$ cat src/rtl/lo_edge_detect_hyst_if.sv
// Signal bundle for the LF edge detector: configuration, ADC sample and edge status.
// master = controller/ADC side, slave = the detector.
interface lo_edge_detect_hyst_if #(
   parameter int unsigned ADC_W   = 8,
   parameter int unsigned DIV_W   = 8,
   parameter int unsigned DWELL_W = 4,
   parameter int unsigned CNT_W   = 16
);
   logic               enable;
   logic [DIV_W-1:0]   divisor;
   logic [ADC_W-1:0]   adc_d;
   logic [ADC_W-1:0]   thr_hi;
   logic [ADC_W-1:0]   thr_lo;
   logic [DWELL_W-1:0] min_dwell;
   logic               adc_clk;
   logic               edge_state;
   logic               edge_rise;
   logic               edge_fall;
   logic [CNT_W-1:0]   interval;
   logic               interval_vld;
   logic               overflow;
   logic               cfg_err;

   modport master (
      output enable, divisor, adc_d, thr_hi, thr_lo, min_dwell,
      input  adc_clk, edge_state, edge_rise, edge_fall, interval, interval_vld, overflow, cfg_err
   );

   modport slave (
      input  enable, divisor, adc_d, thr_hi, thr_lo, min_dwell,
      output adc_clk, edge_state, edge_rise, edge_fall, interval, interval_vld, overflow, cfg_err
   );
endinterface

$ cat src/rtl/lo_edge_detect_hyst.sv
// LF edge detector: adc_clk divider, once-per-period sampling, hysteresis comparator with
// dwell filter and edge-interval counter. Define LF_EDGE_AVG_EN to compare a 4-sample average.
module lo_edge_detect_hyst #(
   parameter int unsigned ADC_W         = 8,
   parameter int unsigned DIV_W         = 8,
   parameter int unsigned DWELL_W       = 4,
   parameter int unsigned CNT_W         = 16,
   parameter int unsigned SAMPLE_OFFSET = 7
) (
   input logic                  pck0,
   input logic                  nrst,
   lo_edge_detect_hyst_if.slave bus
);

   typedef enum logic [1:0] {StLow, StRisePend, StHigh, StFallPend} state_e;

   localparam logic [DIV_W-1:0] Offset = DIV_W'(SAMPLE_OFFSET);

   // ---------------------------------------------------------------- divider
   logic [DIV_W-1:0] div_cnt_q, div_cnt_d;
   logic             clk_state_q, clk_state_d;
   logic [DIV_W-1:0] strobe_pt;
   logic             strobe;

   always_comb begin
      div_cnt_d   = div_cnt_q + 1'b1;
      clk_state_d = clk_state_q;
      // A divisor lowered below the running count wraps through all-ones.
      if (div_cnt_q == bus.divisor) begin
         div_cnt_d   = '0;
         clk_state_d = ~clk_state_q;
      end
   end

   assign strobe_pt   = (bus.divisor < Offset) ? bus.divisor : Offset;
   assign strobe      = bus.enable & ~clk_state_q & (div_cnt_q == strobe_pt);
   assign bus.adc_clk = ~clk_state_q;

   // --------------------------------------------------------- comparator input
   logic [ADC_W-1:0] sample;

`ifdef LF_EDGE_AVG_EN
   localparam int unsigned SumW = ADC_W + 2;

   logic [ADC_W-1:0] hist0_q, hist1_q, hist2_q;
   logic [SumW-1:0]  avg_sum;

   assign avg_sum = SumW'(bus.adc_d) + SumW'(hist0_q) + SumW'(hist1_q) + SumW'(hist2_q);
   assign sample  = avg_sum[SumW-1:2];

   always_ff @(posedge pck0 or negedge nrst) begin
      if (!nrst) begin
         hist0_q <= '0;
         hist1_q <= '0;
         hist2_q <= '0;
      end else if (!bus.enable) begin
         hist0_q <= '0;
         hist1_q <= '0;
         hist2_q <= '0;
      end else if (strobe) begin
         hist0_q <= bus.adc_d;
         hist1_q <= hist0_q;
         hist2_q <= hist1_q;
      end
   end
`else
   assign sample = bus.adc_d;
`endif

   logic above, below, cfg_err;

   assign above       = sample >= bus.thr_hi;
   assign below       = sample <= bus.thr_lo;
   assign cfg_err     = bus.thr_lo >= bus.thr_hi;
   assign bus.cfg_err = cfg_err;

   // ---------------------------------------------------------------- FSM
   state_e             state_q, state_d;
   logic [DWELL_W-1:0] dwell_q, dwell_d;
   logic [DWELL_W:0]   dwell_inc;
   logic               dwell_met, first_met;
   logic               rise, fall, commit;

   always_comb begin
      state_d   = state_q;
      dwell_d   = dwell_q;
      rise      = 1'b0;
      fall      = 1'b0;
      dwell_inc = {1'b0, dwell_q} + 1'b1;
      dwell_met = dwell_inc >= {1'b0, bus.min_dwell};
      first_met = bus.min_dwell <= DWELL_W'(1);
      // An inverted threshold pair freezes the FSM, pending dwell included.
      if (strobe && !cfg_err) begin
         case (state_q)
            StLow: begin
               if (above) begin
                  if (first_met) begin
                     state_d = StHigh;
                     rise    = 1'b1;
                  end else begin
                     state_d = StRisePend;
                     dwell_d = DWELL_W'(1);
                  end
               end
            end
            StRisePend: begin
               if (!above) begin
                  state_d = StLow;
                  dwell_d = '0;
               end else if (dwell_met) begin
                  state_d = StHigh;
                  dwell_d = '0;
                  rise    = 1'b1;
               end else begin
                  dwell_d = dwell_inc[DWELL_W-1:0];
               end
            end
            StHigh: begin
               if (below) begin
                  if (first_met) begin
                     state_d = StLow;
                     fall    = 1'b1;
                  end else begin
                     state_d = StFallPend;
                     dwell_d = DWELL_W'(1);
                  end
               end
            end
            StFallPend: begin
               if (!below) begin
                  state_d = StHigh;
                  dwell_d = '0;
               end else if (dwell_met) begin
                  state_d = StLow;
                  dwell_d = '0;
                  fall    = 1'b1;
               end else begin
                  dwell_d = dwell_inc[DWELL_W-1:0];
               end
            end
            default: begin
               state_d = StLow;
               dwell_d = '0;
            end
         endcase
      end
   end

   assign commit = rise | fall;

   // ------------------------------------------------------ interval counter
   logic [CNT_W-1:0] count_q, count_d, count_inc;
   logic [CNT_W-1:0] interval_q, interval_d;
   logic             count_sat;
   logic             overflow_q, overflow_d;
   logic             interval_vld_q;
   logic             edge_state_q, edge_state_d;
   logic             edge_rise_q, edge_fall_q;

   always_comb begin
      count_sat  = &count_q;
      count_inc  = count_sat ? count_q : count_q + 1'b1;
      count_d    = count_q;
      interval_d = interval_q;
      overflow_d = overflow_q;
      // Overflow stays visible alongside interval_vld, then clears.
      if (interval_vld_q) overflow_d = 1'b0;
      if (strobe) begin
         if (count_sat) overflow_d = 1'b1;
         if (commit) begin
            interval_d = count_inc;
            count_d    = '0;
         end else begin
            count_d = count_inc;
         end
      end
      edge_state_d = rise ? 1'b1 : (fall ? 1'b0 : edge_state_q);
   end

   // ---------------------------------------------------------------- state
   always_ff @(posedge pck0 or negedge nrst) begin
      if (!nrst) begin
         div_cnt_q      <= '0;
         clk_state_q    <= 1'b0;
         state_q        <= StLow;
         dwell_q        <= '0;
         count_q        <= '0;
         interval_q     <= '0;
         overflow_q     <= 1'b0;
         interval_vld_q <= 1'b0;
         edge_state_q   <= 1'b0;
         edge_rise_q    <= 1'b0;
         edge_fall_q    <= 1'b0;
      end else if (!bus.enable) begin
         div_cnt_q      <= '0;
         clk_state_q    <= 1'b0;
         state_q        <= StLow;
         dwell_q        <= '0;
         count_q        <= '0;
         interval_q     <= '0;
         overflow_q     <= 1'b0;
         interval_vld_q <= 1'b0;
         edge_state_q   <= 1'b0;
         edge_rise_q    <= 1'b0;
         edge_fall_q    <= 1'b0;
      end else begin
         div_cnt_q      <= div_cnt_d;
         clk_state_q    <= clk_state_d;
         state_q        <= state_d;
         dwell_q        <= dwell_d;
         count_q        <= count_d;
         interval_q     <= interval_d;
         overflow_q     <= overflow_d;
         interval_vld_q <= commit;
         edge_state_q   <= edge_state_d;
         edge_rise_q    <= rise;
         edge_fall_q    <= fall;
      end
   end

   assign bus.edge_state   = edge_state_q;
   assign bus.edge_rise    = edge_rise_q;
   assign bus.edge_fall    = edge_fall_q;
   assign bus.interval     = interval_q;
   assign bus.interval_vld = interval_vld_q;
   assign bus.overflow     = overflow_q;

endmodule
$ cat src/flat_wrapper.sv
// flat-port wrapper written by rule: the top's interface ports become plain ports
module lo_edge_detect_hyst_flat 
#(
   parameter int unsigned ADC_W         = 8,
   parameter int unsigned DIV_W         = 8,
   parameter int unsigned DWELL_W       = 4,
   parameter int unsigned CNT_W         = 16,
   parameter int unsigned SAMPLE_OFFSET = 7
)
  (pck0, nrst, bus_enable, bus_divisor, bus_adc_d, bus_thr_hi, bus_thr_lo, bus_min_dwell, bus_adc_clk, bus_edge_state, bus_edge_rise, bus_edge_fall, bus_interval, bus_interval_vld, bus_overflow, bus_cfg_err);
  lo_edge_detect_hyst_if #(.ADC_W(ADC_W), .DIV_W(DIV_W), .DWELL_W(DWELL_W), .CNT_W(CNT_W)) bus_i ();
  input logic pck0;
  input logic nrst;
  input wire logic [$bits(bus_i.enable)-1:0] bus_enable;
  input wire logic [$bits(bus_i.divisor)-1:0] bus_divisor;
  input wire logic [$bits(bus_i.adc_d)-1:0] bus_adc_d;
  input wire logic [$bits(bus_i.thr_hi)-1:0] bus_thr_hi;
  input wire logic [$bits(bus_i.thr_lo)-1:0] bus_thr_lo;
  input wire logic [$bits(bus_i.min_dwell)-1:0] bus_min_dwell;
  output wire logic [$bits(bus_i.adc_clk)-1:0] bus_adc_clk;
  output wire logic [$bits(bus_i.edge_state)-1:0] bus_edge_state;
  output wire logic [$bits(bus_i.edge_rise)-1:0] bus_edge_rise;
  output wire logic [$bits(bus_i.edge_fall)-1:0] bus_edge_fall;
  output wire logic [$bits(bus_i.interval)-1:0] bus_interval;
  output wire logic [$bits(bus_i.interval_vld)-1:0] bus_interval_vld;
  output wire logic [$bits(bus_i.overflow)-1:0] bus_overflow;
  output wire logic [$bits(bus_i.cfg_err)-1:0] bus_cfg_err;
  assign bus_i.enable = bus_enable;
  assign bus_i.divisor = bus_divisor;
  assign bus_i.adc_d = bus_adc_d;
  assign bus_i.thr_hi = bus_thr_hi;
  assign bus_i.thr_lo = bus_thr_lo;
  assign bus_i.min_dwell = bus_min_dwell;
  assign bus_adc_clk = bus_i.adc_clk;
  assign bus_edge_state = bus_i.edge_state;
  assign bus_edge_rise = bus_i.edge_rise;
  assign bus_edge_fall = bus_i.edge_fall;
  assign bus_interval = bus_i.interval;
  assign bus_interval_vld = bus_i.interval_vld;
  assign bus_overflow = bus_i.overflow;
  assign bus_cfg_err = bus_i.cfg_err;
  lo_edge_detect_hyst #(.ADC_W(ADC_W), .DIV_W(DIV_W), .DWELL_W(DWELL_W), .CNT_W(CNT_W), .SAMPLE_OFFSET(SAMPLE_OFFSET)) u_core (.pck0(pck0), .nrst(nrst), .bus(bus_i));
endmodule
$ cat config.mk
export PLATFORM = ihp-sg13g2
export DESIGN_NAME = lo_edge_detect_hyst_flat
export DESIGN_NICKNAME = d
export VERILOG_FILES = /design/src/rtl/lo_edge_detect_hyst_if.sv /design/src/rtl/lo_edge_detect_hyst.sv /design/src/flat_wrapper.sv
export SDC_FILE = /design/constraint.sdc
export NUM_CORES = 1
export LEC_CHECK = 0
export BUFFER_PORTS_ARGS = -buffer_cell sg13g2_buf_2
export CAP_MARGIN = 20
export CORE_ASPECT_RATIO = 1.1
export CORE_MARGIN = 25
export CORE_UTILIZATION = 35
export CTS_BUF_LIST = sg13g2_buf_2 sg13g2_buf_4 sg13g2_buf_8
export CTS_CLUSTER_SIZE = 6
export DETAILED_ROUTE_END_ITERATION = 8
export GPL_TIMING_DRIVEN = 0
export PLACE_DENSITY = 0.68
export SETUP_SLACK_MARGIN = 0.4
export SKIP_LAST_GASP = 1
export SYNTH_ARGS = -nofsm -noshare
export SYNTH_HDL_FRONTEND = slang
export SYNTH_SLANG_ARGS = --single-unit
$ cat constraint.sdc
create_clock -name pck0 -period 1.5 [get_ports pck0]
set_input_delay 0.075 -clock pck0 [delete_from_list [all_inputs] [get_ports pck0]]
set_output_delay 0.075 -clock pck0 [all_outputs]
set_load 0.1 [all_outputs]
# [Yosys cells after proc, flatten, opt, wreduce, memory -nomap -nowiden]
# Cells that the tools add are included.
[word_totals] wordCells=97 register_bits=52
[classes] n_lt_le_gt_ge=6 n_mux=52 eq_ne=14 addsub=3 reduce_logical=7 bitwise_logic=4
[ops] cell="$mux 16" n=7
[ops] cell="$mux 4" n=8
[ops] cell="$mux 8" n=3
[ops] cell="$mux 1" n=20
[ops] cell="$mux 2" n=10
[ops] cell="$add 16x1->16 const B" n=1
[ops] cell="$eq 8x8->1" n=2
[ops] cell="$ge 8x8->1" n=2
[ops] cell="$pmux 4 s4" n=1
[ops] cell="$reduce_and 16->1" n=1
[ops] cell="$add 8x1->8 const B" n=1
[ops] cell="$le 8x8->1" n=1
[ops] cell="$lt 8x3->1 const B" n=1
[ops] cell="$ne 2x1->1 const B" n=4
[ops] cell="$ne 4x4->1 const B" n=2
[ops] cell="$pmux 2 s4" n=1
[ops] cell="$ne 3x2->1 const B" n=2
[ops] cell="$add 4x1->5 const B" n=1
[ops] cell="$ge 5x4->1" n=1
[ops] cell="$reduce_and 5->1" n=1
[ops] cell="$eq 2x2->1 const B" n=2
[ops] cell="$le 4x1->1 const B" n=1
[ops] cell="$pmux 1 s2" n=2
[ops] cell="$ne 3x1->1 const B" n=1
[ops] cell="other kinds (9)" n=10

# [Depth between registers and ports, before layout]
# Gate-level depths: netlist of the first run.
[depth] depth_word=10 depth_mapped=12

# [Least setup slack after synthesis of the first run]
# OpenSTA, ideal clock, no wires.
[synth_path] path_type="input to register" start="input bus_thr_hi[0]" end="register u_core.interval_q[11] (netlist: u_core.bus.interval[11])" slack_ns=-0.211 path_buffers=1 stages=9 arrival_ns=1.590 setup_ns=0.120 path_cell_list="nor2b_1 -> a221oi_1 -> a221oi_1 -> a21o_1 -> nand2_1 -> nor4_1 -> buf_1 -> o21ai_1 -> nand2_1"
[synth_via] elab_chain_cells=7 word_cells_on_any_way=12 cone_classes="2 x order compare; 1 x eq/ne; 5 x mux; 1 x bitwise; 3 x reduce/logical"
[synth_rtl] item="start: declaration" line_no="flat_wrapper.sv:17" source="input wire logic [$bits(bus_i.thr_hi)-1:0] bus_thr_hi;"
[synth_rtl] item="$ge 8x8->1 (*)" line_no="lo_edge_detect_hyst.sv:74" source="assign cfg_err = bus.thr_lo >= bus.thr_hi;"
[synth_rtl] item="via bus_cfg_err" line_no="flat_wrapper.sv:27" source="output wire logic [$bits(bus_i.cfg_err)-1:0] bus_cfg_err;"
[synth_rtl] item="$logic_not 1->1 (*)" line_no="lo_edge_detect_hyst.sv:93" source="if (strobe && !cfg_err) begin"
[synth_rtl] item="$logic_and 1x1->1 (*)" line_no="lo_edge_detect_hyst.sv:93"
[synth_rtl] item="$mux 1" line_no="lo_edge_detect_hyst.sv:93"
[synth_rtl] item="$or 1x1->1 (*)" line_no="lo_edge_detect_hyst.sv:149" source="assign commit = rise | fall;"
[synth_rtl] item="$ne 2x1->1 (no line) (*)"
[synth_rtl] item="$reduce_and 2->1 (no line) (*)"
[synth_rtl] item="end signal: assignment" line_no="lo_edge_detect_hyst.sv:212" source="interval_q <= interval_d;"
[synth_rtl] item="end: declaration" line_no="lo_edge_detect_hyst.sv:153" source="logic [CNT_W-1:0] interval_q, interval_d;"
# The timed path passes the listed nets; every way through them passes the cells marked *.
# A chain may end at the register's enable or synchronous reset.

# [Worst setup path in the final report of the first run]
[layout_path] start="register u_core.div_cnt_q[0]" end="register u_core.state_q[0]"
[layout_via] elab_chain_cells=5
[layout_rtl] item="start: declaration" line_no="lo_edge_detect_hyst.sv:20" source="logic [DIV_W-1:0] div_cnt_q, div_cnt_d;"
[layout_rtl] item="start signal: assignment" line_no="lo_edge_detect_hyst.sv:207" source="div_cnt_q <= div_cnt_d;"
[layout_rtl] item="$eq 8x8->1" line_no="lo_edge_detect_hyst.sv:36" source="assign strobe = bus.enable & ~clk_state_q & (div_cnt_q == strobe_pt);"
[layout_rtl] item="$and 1x1->1" line_no="lo_edge_detect_hyst.sv:36"
[layout_rtl] item="$logic_and 1x1->1" line_no="lo_edge_detect_hyst.sv:93"
[layout_rtl] item="$ne 2x1->1 (no line)"
[layout_rtl] item="$reduce_and 5->1 (no line)"
[layout_rtl] item="end signal: assignment" line_no="lo_edge_detect_hyst.sv:185" source="state_q <= StLow;"
[layout_rtl] item="end signal: assignment" line_no="lo_edge_detect_hyst.sv:197" source="state_q <= StLow;"
[layout_rtl] item="end signal: assignment" line_no="lo_edge_detect_hyst.sv:209" source="state_q <= state_d;"
[layout_rtl] item="end: declaration" line_no="lo_edge_detect_hyst.sv:78" source="state_e state_q, state_d;"
# No other way between the ends.

==> results of run 1 <==
-- worst max-delay path by stage --
stage               cells after the start                          start                                  end
detailed placement                     14                     bus_enable   u_core.bus.interval[0]$_DFFE_PN0P_
floorplan                              12  u_core.count_q[0]$_DFFE_PN0P_        u_core.bus.overflow$_DFF_PN0_
global route                           12  u_core.div_cnt_q[0]$_DFF_PN0_        u_core.dwell_q[0]$_DFFE_PN0P_
finish                                 13  u_core.div_cnt_q[0]$_DFF_PN0_        u_core.state_q[0]$_DFFE_PN0P_
global placement                       11  u_core.count_q[1]$_DFFE_PN0P_  u_core.bus.interval[11]$_DFFE_PN0P_
CTS                                    12  u_core.div_cnt_q[0]$_DFF_PN0_   u_core.bus.interval[0]$_DFFE_PN0P_
-- sequential cells by signal (all words and copies together) (netlist names) --
name and cells:
u_core.bus.interval 16, u_core.count_q 16, u_core.div_cnt_q 8, u_core.dwell_q 4
u_core.state_q 2, u_core.bus.edge_fall 1, u_core.bus.edge_rise 1, u_core.bus.edge_state 1
u_core.bus.interval_vld 1, u_core.bus.overflow 1, u_core.clk_state_q 1
-- repair_timing --
item | CTS | global route
setup buffers | 45 | 21
endpoints found under the setup margin | 52 | 53
pin swaps | 37 | 20
gates resized for setup | 70 | 21
-- routing by layer --
metal   up-vias  global-route usage [%]  part of all wire, %
Metal5        -                       0                    0
Metal4        0                       0                  3.4
Metal3      107                    8.27                   39
Metal2     1567                    16.7                   58
Metal1     1799                       -                    -
-- metrics by stage --
| stage | std cells | power, uW | utilization, % |
|---|---|---|---|
| floorplan | 411 | 2020 | - |
| global placement | 471 | 2110 | 40.3 |
| detailed placement | 493 | 2120 | 41.3 |
| CTS | 551 | 2660 | 47.1 |
| global route | 572 | 2750 | 48.7 |
| finish | 572 | 2660 | 48.7 |
-- worst register-to-register path, delay by kind of cell, from the launching register on --
kind	cells	stage delay [ns]
AND/OR/NAND/NOR	4	0.52
multiplexers	1	0.16
flip-flops	1	0.20
AO/OA/AOI/OAI	2	0.21
buffers and inverters	6	0.48
-- power groups by stage --
stage	combinational (uW)	sequential, uW	clock, uW
after detailed placement	214	1910	0
after global placement	200	1910	0
after global routing	268	1880	604
after floorplan	115	1910	0
after CTS	226	1880	552
final	243	1880	538
-- synth_stat cells --
cell and number:
dfrbpq_1 52, o21ai_1 47, nand2_1 45, inv_1 34, nand3_1 34, nor2_1 32, a21oi_1 27, nand2b_1 16
xnor2_1 16, a221oi_1 14, nor2b_1 11, nand4_1 9, nor3_1 9, and4_1 7, a22oi_1 5, and2_1 5
buf_1 5, xor2_1 5, buf_8 4, nor4_1 4, a21o_1 3, and3_1 3, buf_2 3, buf_4 3
nand3b_1 3, and2_2 2, mux2_1 2, nor2_2 2, or4_1 2, and3_2 1, buf_16 1, inv_2 1
nand2_2 1, or2_1 1, or2_2 1, or3_1 1
-- cells by family (layout without fill, tap and decap cells) --
group | count (synthesis) | in the layout | synth area share (%)
compound gates | 96 | 96 | 16.2
simple gates | 189 | 189 | 28.2
buf+inv | 51 | 212 | 7.34
flops | 52 | 52 | 42.6
xor+xnor | 21 | 21 | 5.10
mux | 2 | 2 | 0.607
-- area by class of cell --
type / instances / area [sq um]
fill: 983 / 8410
multi-input combinational: 308 / 3170
sequential: 52 / 2560
timing repair buffer: 148 / 1560
buffer: 16 / 341
inverter: 35 / 194
clock buffer: 9 / 131
clock inverter: 4 / 21.8
==> metrics.txt, run 1 <==
outcome=complete, but fails checks; failing checks=setup timing; n_diodes=0; largest cells by area after synthesis=dfrbpq_1 43%, o21ai_1 7.1%, nand2_1 5.5%; critical path arrival=1.81 ns; Slew HR=85.4%; vias=3473; Die X=175 um; Routed WL=roughly 15000 um; CTS Buf Count=9; Hold WS=0.0267 ns; Setup TNS=-5.96 ns; Setup WS post-layout=-0.206 ns; DPL Wire Length=10500 um; TritonCTS Sinks=52; DR iter-0 viols=230; Routed Antenna Nets=0; Crit Path Class=register to register; Clock Pin Slew Worst Setup and Hold Paths=0.05 ns; Avg Cell Area, Syn=14.6 sq um; Worst VDD drop=0.00549 V; worst clock skew=between 0.005 and 0.006 ns; row count=35; switching pwr=453 uW; CTS Buffer Depth=2; total gr overflow=0; WP buf/inv=6; post-synthesis sequential area ratio=42.6%; Max stage delay on crit path=approximately 0.2 ns; pin count of the biggest net entering global routing=9; Post-Place Worst Slack=-0.872 ns; Final Max Tran Viols=0; Syn. warnings=1; Slew @ Worst Pin=between 0.3 and 0.4 ns; Sw Share=17.0%; Slowest cell on crit path=dfrbpq_2; vias in the first global route=3367; Core Footprint=~0.016 sq mm; via/cell ratio=6.07; Crit path max-delay family=simple AND/OR/NAND/NOR gates; cell-internal power=2210 uW; power share of the clock group=20.2%; commonest non-fill, non-tap cell in the layout=buf_2; worst skew pair latency=0.23 ns; Post-Syn Area=0.00598 sq mm; antenna violations before repair=0; die height=187 um; cell area after layout=0.00797 sq mm; H-tree depth=3; Unique masters post-synth=36; max-cap violations=0; Routed WL per cell=around 25 um; Die Area=0.0327 sq mm; combinational share of power=9.1%; hold_buf cts=0; Metal2 wire length=8410 um; commonest non-fill, non-tap cells in the layout=73 x buf_2, 65 x buf_1, 47 x o21ai_1; share of the clock period used by the worst path=114%; Crit. End Element=register; wire length on Metal4=around 500 um; drt first pass iters=4; WL Metal3=5650 um; root buf cell=buf_4; top-area cell type share of the netlist area=42.6%; min Tclk post-route=about 1.7 ns; crit-path max FO=7; Highest Clock Rate=just under 0.6 GHz; Final Hold Viols=0; P_leak=approximately 0.57 uW; reg-to-reg startpoint=u_core.div_cnt_q[0]$_DFF_PN0_; All-Layer GR Usage=5.96%; Pwr Density=334 mW/mm^2; share of layout cells above drive strength 1=between 20% and 30%; reg2reg end=u_core.state_q[0]$_DFFE_PN0P_; final setup violation count=43; area delta synth->final=33.3%; cell taking the most area after synthesis=dfrbpq_1; Worst R2R Setup Slack=-0.21 ns; first-pass GRT wire length=about 22000 um; sequential power share=70.7%; Synth Instances=411; n_taps=0; Starting Density=between 30% and 40%; Yosys reg bits=52; Critical Path Source Type=register; synthesized net count=450; TritonCTS clock tree=done; # nets final=609; Tightest Hold Check Type=primary input to asynchronous set/reset pin; pins over their fanout limit=0; IO buf count=60; drt drc=0; CP Cell Sequence=nor2b_1 -> a221oi_1 -> mux2_1 -> and4_1 -> buf_8 -> buf_16 -> buf_1 -> buf_8 -> buf_16 -> and3_2 -> nand3_1 -> buf_1 -> a21oi_1; RSZ-0062 raised after global routing=yes; area post-placement=~0.0068 sq mm; reg2reg path depth=13; io pins=62; WP data required=between 1.5 and 2 ns; GPL Wtd Cong=0.502
(Power assumes the default switching activity.)
==> inputs of run 2 (changes only) <==
--- a/config.mk
+++ b/config.mk
@@ -17,6 +17,7 @@
 export PLACE_DENSITY = 0.68
 export SETUP_SLACK_MARGIN = 0.4
 export SKIP_LAST_GASP = 1
+export SLEW_MARGIN = 15
 export SYNTH_ARGS = -nofsm -noshare
 export SYNTH_HDL_FRONTEND = slang
 export SYNTH_SLANG_ARGS = --single-unit
==> constraint.sdc (replaced) <==
create_clock -name pck0 -period 1.5 [get_ports pck0]
set_input_delay 0 -clock pck0 [delete_from_list [all_inputs] [get_ports pck0]]
set_output_delay 0 -clock pck0 [all_outputs]
set_load 0.1 [all_outputs]
==> metrics.txt, run 2 (same netlist as run 1, synthesis figures left out) <==
outcome=complete, but fails checks; failing checks=setup timing; pin count of the biggest net entering global routing=9 (unchanged); IO buf count=60 (unchanged); drt first pass iters=4 (unchanged); Clock Pin Slew Worst Setup and Hold Paths=0.05 ns (about the same); Tightest Hold Check Type=primary input to asynchronous set/reset pin; cell area after layout=0.00828 sq mm (+3.8%); DR iter-0 viols=227 (-1.3%); Die Area=0.0327 sq mm (unchanged); Slew @ Worst Pin=0.412 ns (+0.0466 ns); Crit path max-delay family=buffers and inverters; Crit Path Class=register to register; Final Max Tran Viols=0 (unchanged); DPL Wire Length=10900 um (+3.9%); worst skew pair latency=0.24 ns (about the same); Util after Layout=50.5% (+1.9 points); WP buf/inv=15 (+9); final std cells w/o fill=573 (+0.17%); TritonCTS clock tree=done; share of the clock period used by the worst path=122% (+8.3 points); area delta synth->final=38.4%; Pwr Density=321 mW/mm^2 (-3.7%); row count=35 (unchanged); Core Footprint=0.0164 sq mm (unchanged); CTS Buf Count=9 (unchanged); via/cell ratio=6.36 (+4.7%); Slew HR=83.6% (-1.9 points); TritonCTS Sinks=52 (unchanged); Worst R2R Setup Slack=-0.33 ns (-0.12 ns); Worst VDD drop=0.00474 V (-14%); io pins=62 (unchanged); GPL Wtd Cong=0.515 (+2.7%); final setup violation count=40 (-7.0%); Max stage delay on crit path=0.20 ns (about the same); Starting Density=36.5% (unchanged); Critical Path Source Type=register; die height=187 um (unchanged); WP data required=1.63 ns (+0.03 ns); Routed WL per cell=27.5 um (+7.9%); Placed Cells=494 (+0.20%); Crit. End Element=register; Slowest cell on crit path=dfrbpq_2; RSZ-0062 raised after global routing=yes; vias=3644 (+4.9%); Routed Antenna Nets=0 (unchanged); CTS Buffer Depth=2 (unchanged); first-pass GRT wire length=23500 um (+4.5%); pins over their fanout limit=0 (unchanged); critical path arrival=1.96 ns (+0.15 ns); Hold WS=0.0760 ns (+0.0493 ns); CP Cell Sequence=buf_8 -> buf_16 -> and3_1 -> buf_8 -> nand4_1 -> buf_1 -> buf_1 -> buf_2 -> buf_1 -> buf_1 -> buf_1 -> buf_1 -> buf_1 -> buf_1 -> buf_1 -> buf_2 -> buf_8 -> xnor2_1 -> o21ai_1 -> nand2_1; All-Layer GR Usage=6.32% (+0.36 points); # nets final=610 (+0.16%); n_taps=0 (unchanged); Routed WL=15700 um (+8.1%); share of layout cells above drive strength 1=29.7% (+2.0 points); Highest Clock Rate=0.546 GHz (-6.8%); Final Hold Viols=0 (unchanged); worst clock skew=0.00801 ns (+0.00212 ns); H-tree depth=3 (unchanged); crit-path max FO=3 (-4); P_leak=0.570 uW (-0.44%); n_diodes=0 (unchanged); total gr overflow=0 (unchanged); Die X=175 um (unchanged); commonest non-fill, non-tap cell in the layout=buf_2; antenna violations before repair=0 (unchanged); Setup WS post-layout=-0.330 ns (-0.124 ns); vias in the first global route=3492 (+3.7%); commonest non-fill, non-tap cells in the layout=69 x buf_2, 58 x buf_1, 48 x dfrbpq_1; max-cap violations=0 (unchanged); root buf cell=buf_4; area post-placement=0.00677 sq mm (about the same); drt drc=0 (unchanged); most used cell, CP=buf_1; min Tclk post-route=1.83 ns (+0.124 ns)
[run 2: cell types whose count changed in the layout (fill, tap and decap cells not counted), moves of 4 or more]
cell    change
buf_2       -4
buf_16      +5
nor2_1      -6
nor2_2      +6
buf_1       -7
buf_8       +5
[run 2: final cells by class]
cell class                 instances  area, sq um
clock buffer                       9          131
timing repair buffer             149         1800
inverter                          35          192
clock inverter                     4         21.8
multi-input combinational        308         3190
sequential                        52         2550
fill                             936         8100
buffer                            16          394
[run 2: per-layer routing]
layer,routed length (um),track usage [%],part of all wire [%]
Metal2,8340,17.3,53
Metal3,6170,8.65,39
Metal4,1180,0.490,7.5
Metal5,35,0,0.22
[run 2: power breakdown]
| group | switching [uW] | internal, uW |
|---|---|---|
| combinational | 141 | 96.3 |
| sequential | 4.21 | 1880 |
| clock | 313 | 230 |
[run 2: timing repair]
action                                 in CTS  in global routing
resized for setup                          73                 39
hold buffers                                1                  0
pin swaps                                  42                 27
endpoints found under the hold margin       4                  0
setup buffers                              49                 16
setup endpoints to repair                  52                 52
cloned                                      0                  0
[run 2: final timing paths]
check                                                   start                                  end  depth (start not counted)
max                             u_core.count_q[0]$_DFFE_PN0P_  u_core.bus.interval[11]$_DFFE_PN0P_                         20
min                                                      nrst   u_core.bus.interval[7]$_DFFE_PN0P_                          2
max reg2reg                     u_core.count_q[0]$_DFFE_PN0P_  u_core.bus.interval[11]$_DFFE_PN0P_                         20
min reg2reg                u_core.bus.interval[2]$_DFFE_PN0P_   u_core.bus.interval[2]$_DFFE_PN0P_                          2
max in group asynchronous                                nrst   u_core.bus.interval[6]$_DFFE_PN0P_                          4
min in group pck0                                  bus_enable       u_core.count_q[11]$_DFFE_PN0P_                          4
[run 2: per-stage QoR]
stage / setup TNS [ns] / setup WS, ns / power, uW
detailed placement: -26.30 / -0.819 / 2120
global placement: -6.04 / -0.228 / 2110
finish: -7.58 / -0.330 / 2660
floorplan: -0.399 / -0.0590 / 2020
CTS: -5.75 / -0.222 / 2670
global route: -11.83 / -0.434 / 2750
==> inputs of run 3 (changes only) <==
--- a/config.mk
+++ b/config.mk
@@ -8,7 +8,6 @@
 export BUFFER_PORTS_ARGS = -buffer_cell sg13g2_buf_2
 export CAP_MARGIN = 20
 export CORE_ASPECT_RATIO = 1.1
-export CORE_MARGIN = 25
 export CORE_UTILIZATION = 35
 export CTS_BUF_LIST = sg13g2_buf_2 sg13g2_buf_4 sg13g2_buf_8
 export CTS_CLUSTER_SIZE = 6
==> metrics.txt, run 3 (same netlist as run 1, synthesis figures left out) <==
area delta synth->final=33.0%; drt first pass iters=4 (unchanged); GPL Wtd Cong=0.504 (-2.1%); first-pass GRT wire length=22300 um (-5.0%); root buf cell=buf_4; share of the clock period used by the worst path=112% (-10 points); wire length on Metal4=879 um (-25%); commonest non-fill, non-tap cell in the layout=buf_2; RSZ-0062 raised after global routing=yes; crit-path max FO=6 (+3); vias=3549 (-2.6%); Die X=160 um (-8.6%); DPL Wire Length=10300 um (-5.5%); total gr overflow=0 (unchanged); DR iter-0 viols=217 (-4.4%); commonest non-fill, non-tap cells in the layout=71 x buf_2, 53 x buf_1, 47 x o21ai_1; final setup violation count=42 (+5.0%); WL Metal3=5700 um (-7.6%); n_diodes=0 (unchanged); min Tclk post-route=1.68 ns (-0.154 ns); worst clock skew=0.00721 ns (-0.000799 ns); Hold WS=0.116 ns (+0.0399 ns); Setup TNS=-4.69 ns (+2.88 ns); Highest Clock Rate=0.597 GHz (+9.2%); Pwr Density=342 mW/mm^2 (+6.4%); Routed Antenna Nets=0 (unchanged); failing checks=setup timing; TritonCTS clock tree=done; drt drc=0 (unchanged); outcome=complete, but fails checks; Die Area=0.0275 sq mm (-16%); worst skew pair latency=0.24 ns (about the same); via/cell ratio=6.31 (-0.70%); share of layout cells above drive strength 1=28.5% (-1.2 points); Critical Path Source Type=register; Final Max Tran Viols=0 (unchanged); vias in the first global route=3447 (-1.3%); Slew HR=84.9% (+1.4 points); IO buf count=60 (unchanged); n_taps=0 (unchanged); Clock Pin Slew Worst Setup and Hold Paths=0.05 ns (about the same); Util after Layout=48.4% (-2.2 points); Final Hold Viols=0 (unchanged); Routed WL per cell=26.0 um (-5.3%); Metal2 wire length=8020 um (-3.9%); # nets final=596 (-2.3%); critical path arrival=1.77 ns (-0.19 ns); WP data required=1.59 ns (-0.04 ns); row count=35 (unchanged); top sig layer=Metal4; Placed Cells=495 (+0.20%); io pins=62 (unchanged); Crit. End Element=register; P_leak=0.579 uW (+1.6%); Worst VDD drop=0.00578 V (+22%); Slew @ Worst Pin=0.377 ns (-0.0342 ns); Core Footprint=0.0164 sq mm (+0.39%); final std cells w/o fill=562 (-1.9%); All-Layer GR Usage=7.11% (+0.80 points); max-cap violations=0 (unchanged); Post-Place Worst Slack=-0.806 ns (+0.0121 ns); CTS Buf Count=9 (unchanged); Routed WL=14600 um (-7.1%); antenna violations before repair=0 (unchanged); TritonCTS Sinks=52 (unchanged); pin count of the biggest net entering global routing=9 (unchanged); CTS Buffer Depth=2 (unchanged); pins over their fanout limit=0 (unchanged); Crit Path Class=register to register; H-tree depth=3 (unchanged); die height=172 um (-8.0%); Setup WS post-layout=-0.176 ns (+0.154 ns); Starting Density=36.4% (-0.14 points); Tightest Hold Check Type=primary input to register
run 3: where the power goes:
part           total, uW  internal (uW)  switching (uW)
clock network        597            268             329
logic                243            100             143
registers           1880           1870            4.91
total               2720           2240             476
run 3: final timing paths:
path / start / end / slack (ns) / cells after the start
setup reg to reg: u_core.div_cnt_q[0]$_DFF_PN0_ / u_core.dwell_q[0]$_DFFE_PN0P_ / -0.18 / 12
hold / removal: bus_adc_d[7] / u_core.bus.edge_fall$_DFF_PN0_ / 0.12 / 4
setup / recovery: u_core.div_cnt_q[0]$_DFF_PN0_ / u_core.dwell_q[0]$_DFFE_PN0P_ / -0.18 / 12
max in group asynchronous: nrst / u_core.bus.edge_rise$_DFF_PN0_ / 1.12 / 3
min in group asynchronous: nrst / u_core.div_cnt_q[2]$_DFF_PN0_ / 0.24 / 3
hold reg to reg: u_core.bus.interval[0]$_DFFE_PN0P_ / u_core.bus.interval[0]$_DFFE_PN0P_ / 0.30 / 2
run 3: stage by stage:
step | total power (uW) | area [sq um]
2_1_floorplan | 2020 | 6050
3_3_place_gp | 2110 | 6600
3_5_place_dp | 2120 | 6770
4_1_cts | 2720 | 7650
5_1_grt | 2800 | 7960
6_report | 2720 | 7960
run 3: worst max-delay path, cell delays in order, from the launching register on:
cell	delay, ns
dfrbpq_2	0.21
nor2b_1	0.08
a221oi_1	0.12
mux2_1	0.15
and4_1	0.16
buf_8	0.09
buf_16	0.06
buf_1	0.08
buf_8	0.08
buf_16	0.07
and3_2	0.16
nand3_1	0.11
a221oi_1	0.18
run 3: repair_timing:
item,CTS,global route
pin swaps,33,25
resized for setup,63,23
setup endpoints to repair,52,52
setup buffers,31,19
endpoints found under the hold margin,0,1
hold buffers,0,1
run 3: area by class of cell:
| class | instances | area (sq um) |
|---|---|---|
| flip-flops and latches | 52 | 2560 |
| clock buffers | 12 | 158 |
| repair buffers | 135 | 1520 |
| clock inverters | 4 | 21.8 |
| fillers | 991 | 8490 |
| inverters | 35 | 194 |
| plain buffers | 16 | 350 |
| multi-input cells | 308 | 3150 |
run 3: layer usage:
| metal | vias to the layer above | GRT usage, % |
|---|---|---|
| Metal5 | - | 0 |
| Metal4 | 0 | 0.222 |
| Metal3 | 150 | 9.66 |
| Metal2 | 1633 | 20.1 |
| Metal1 | 1766 | - |
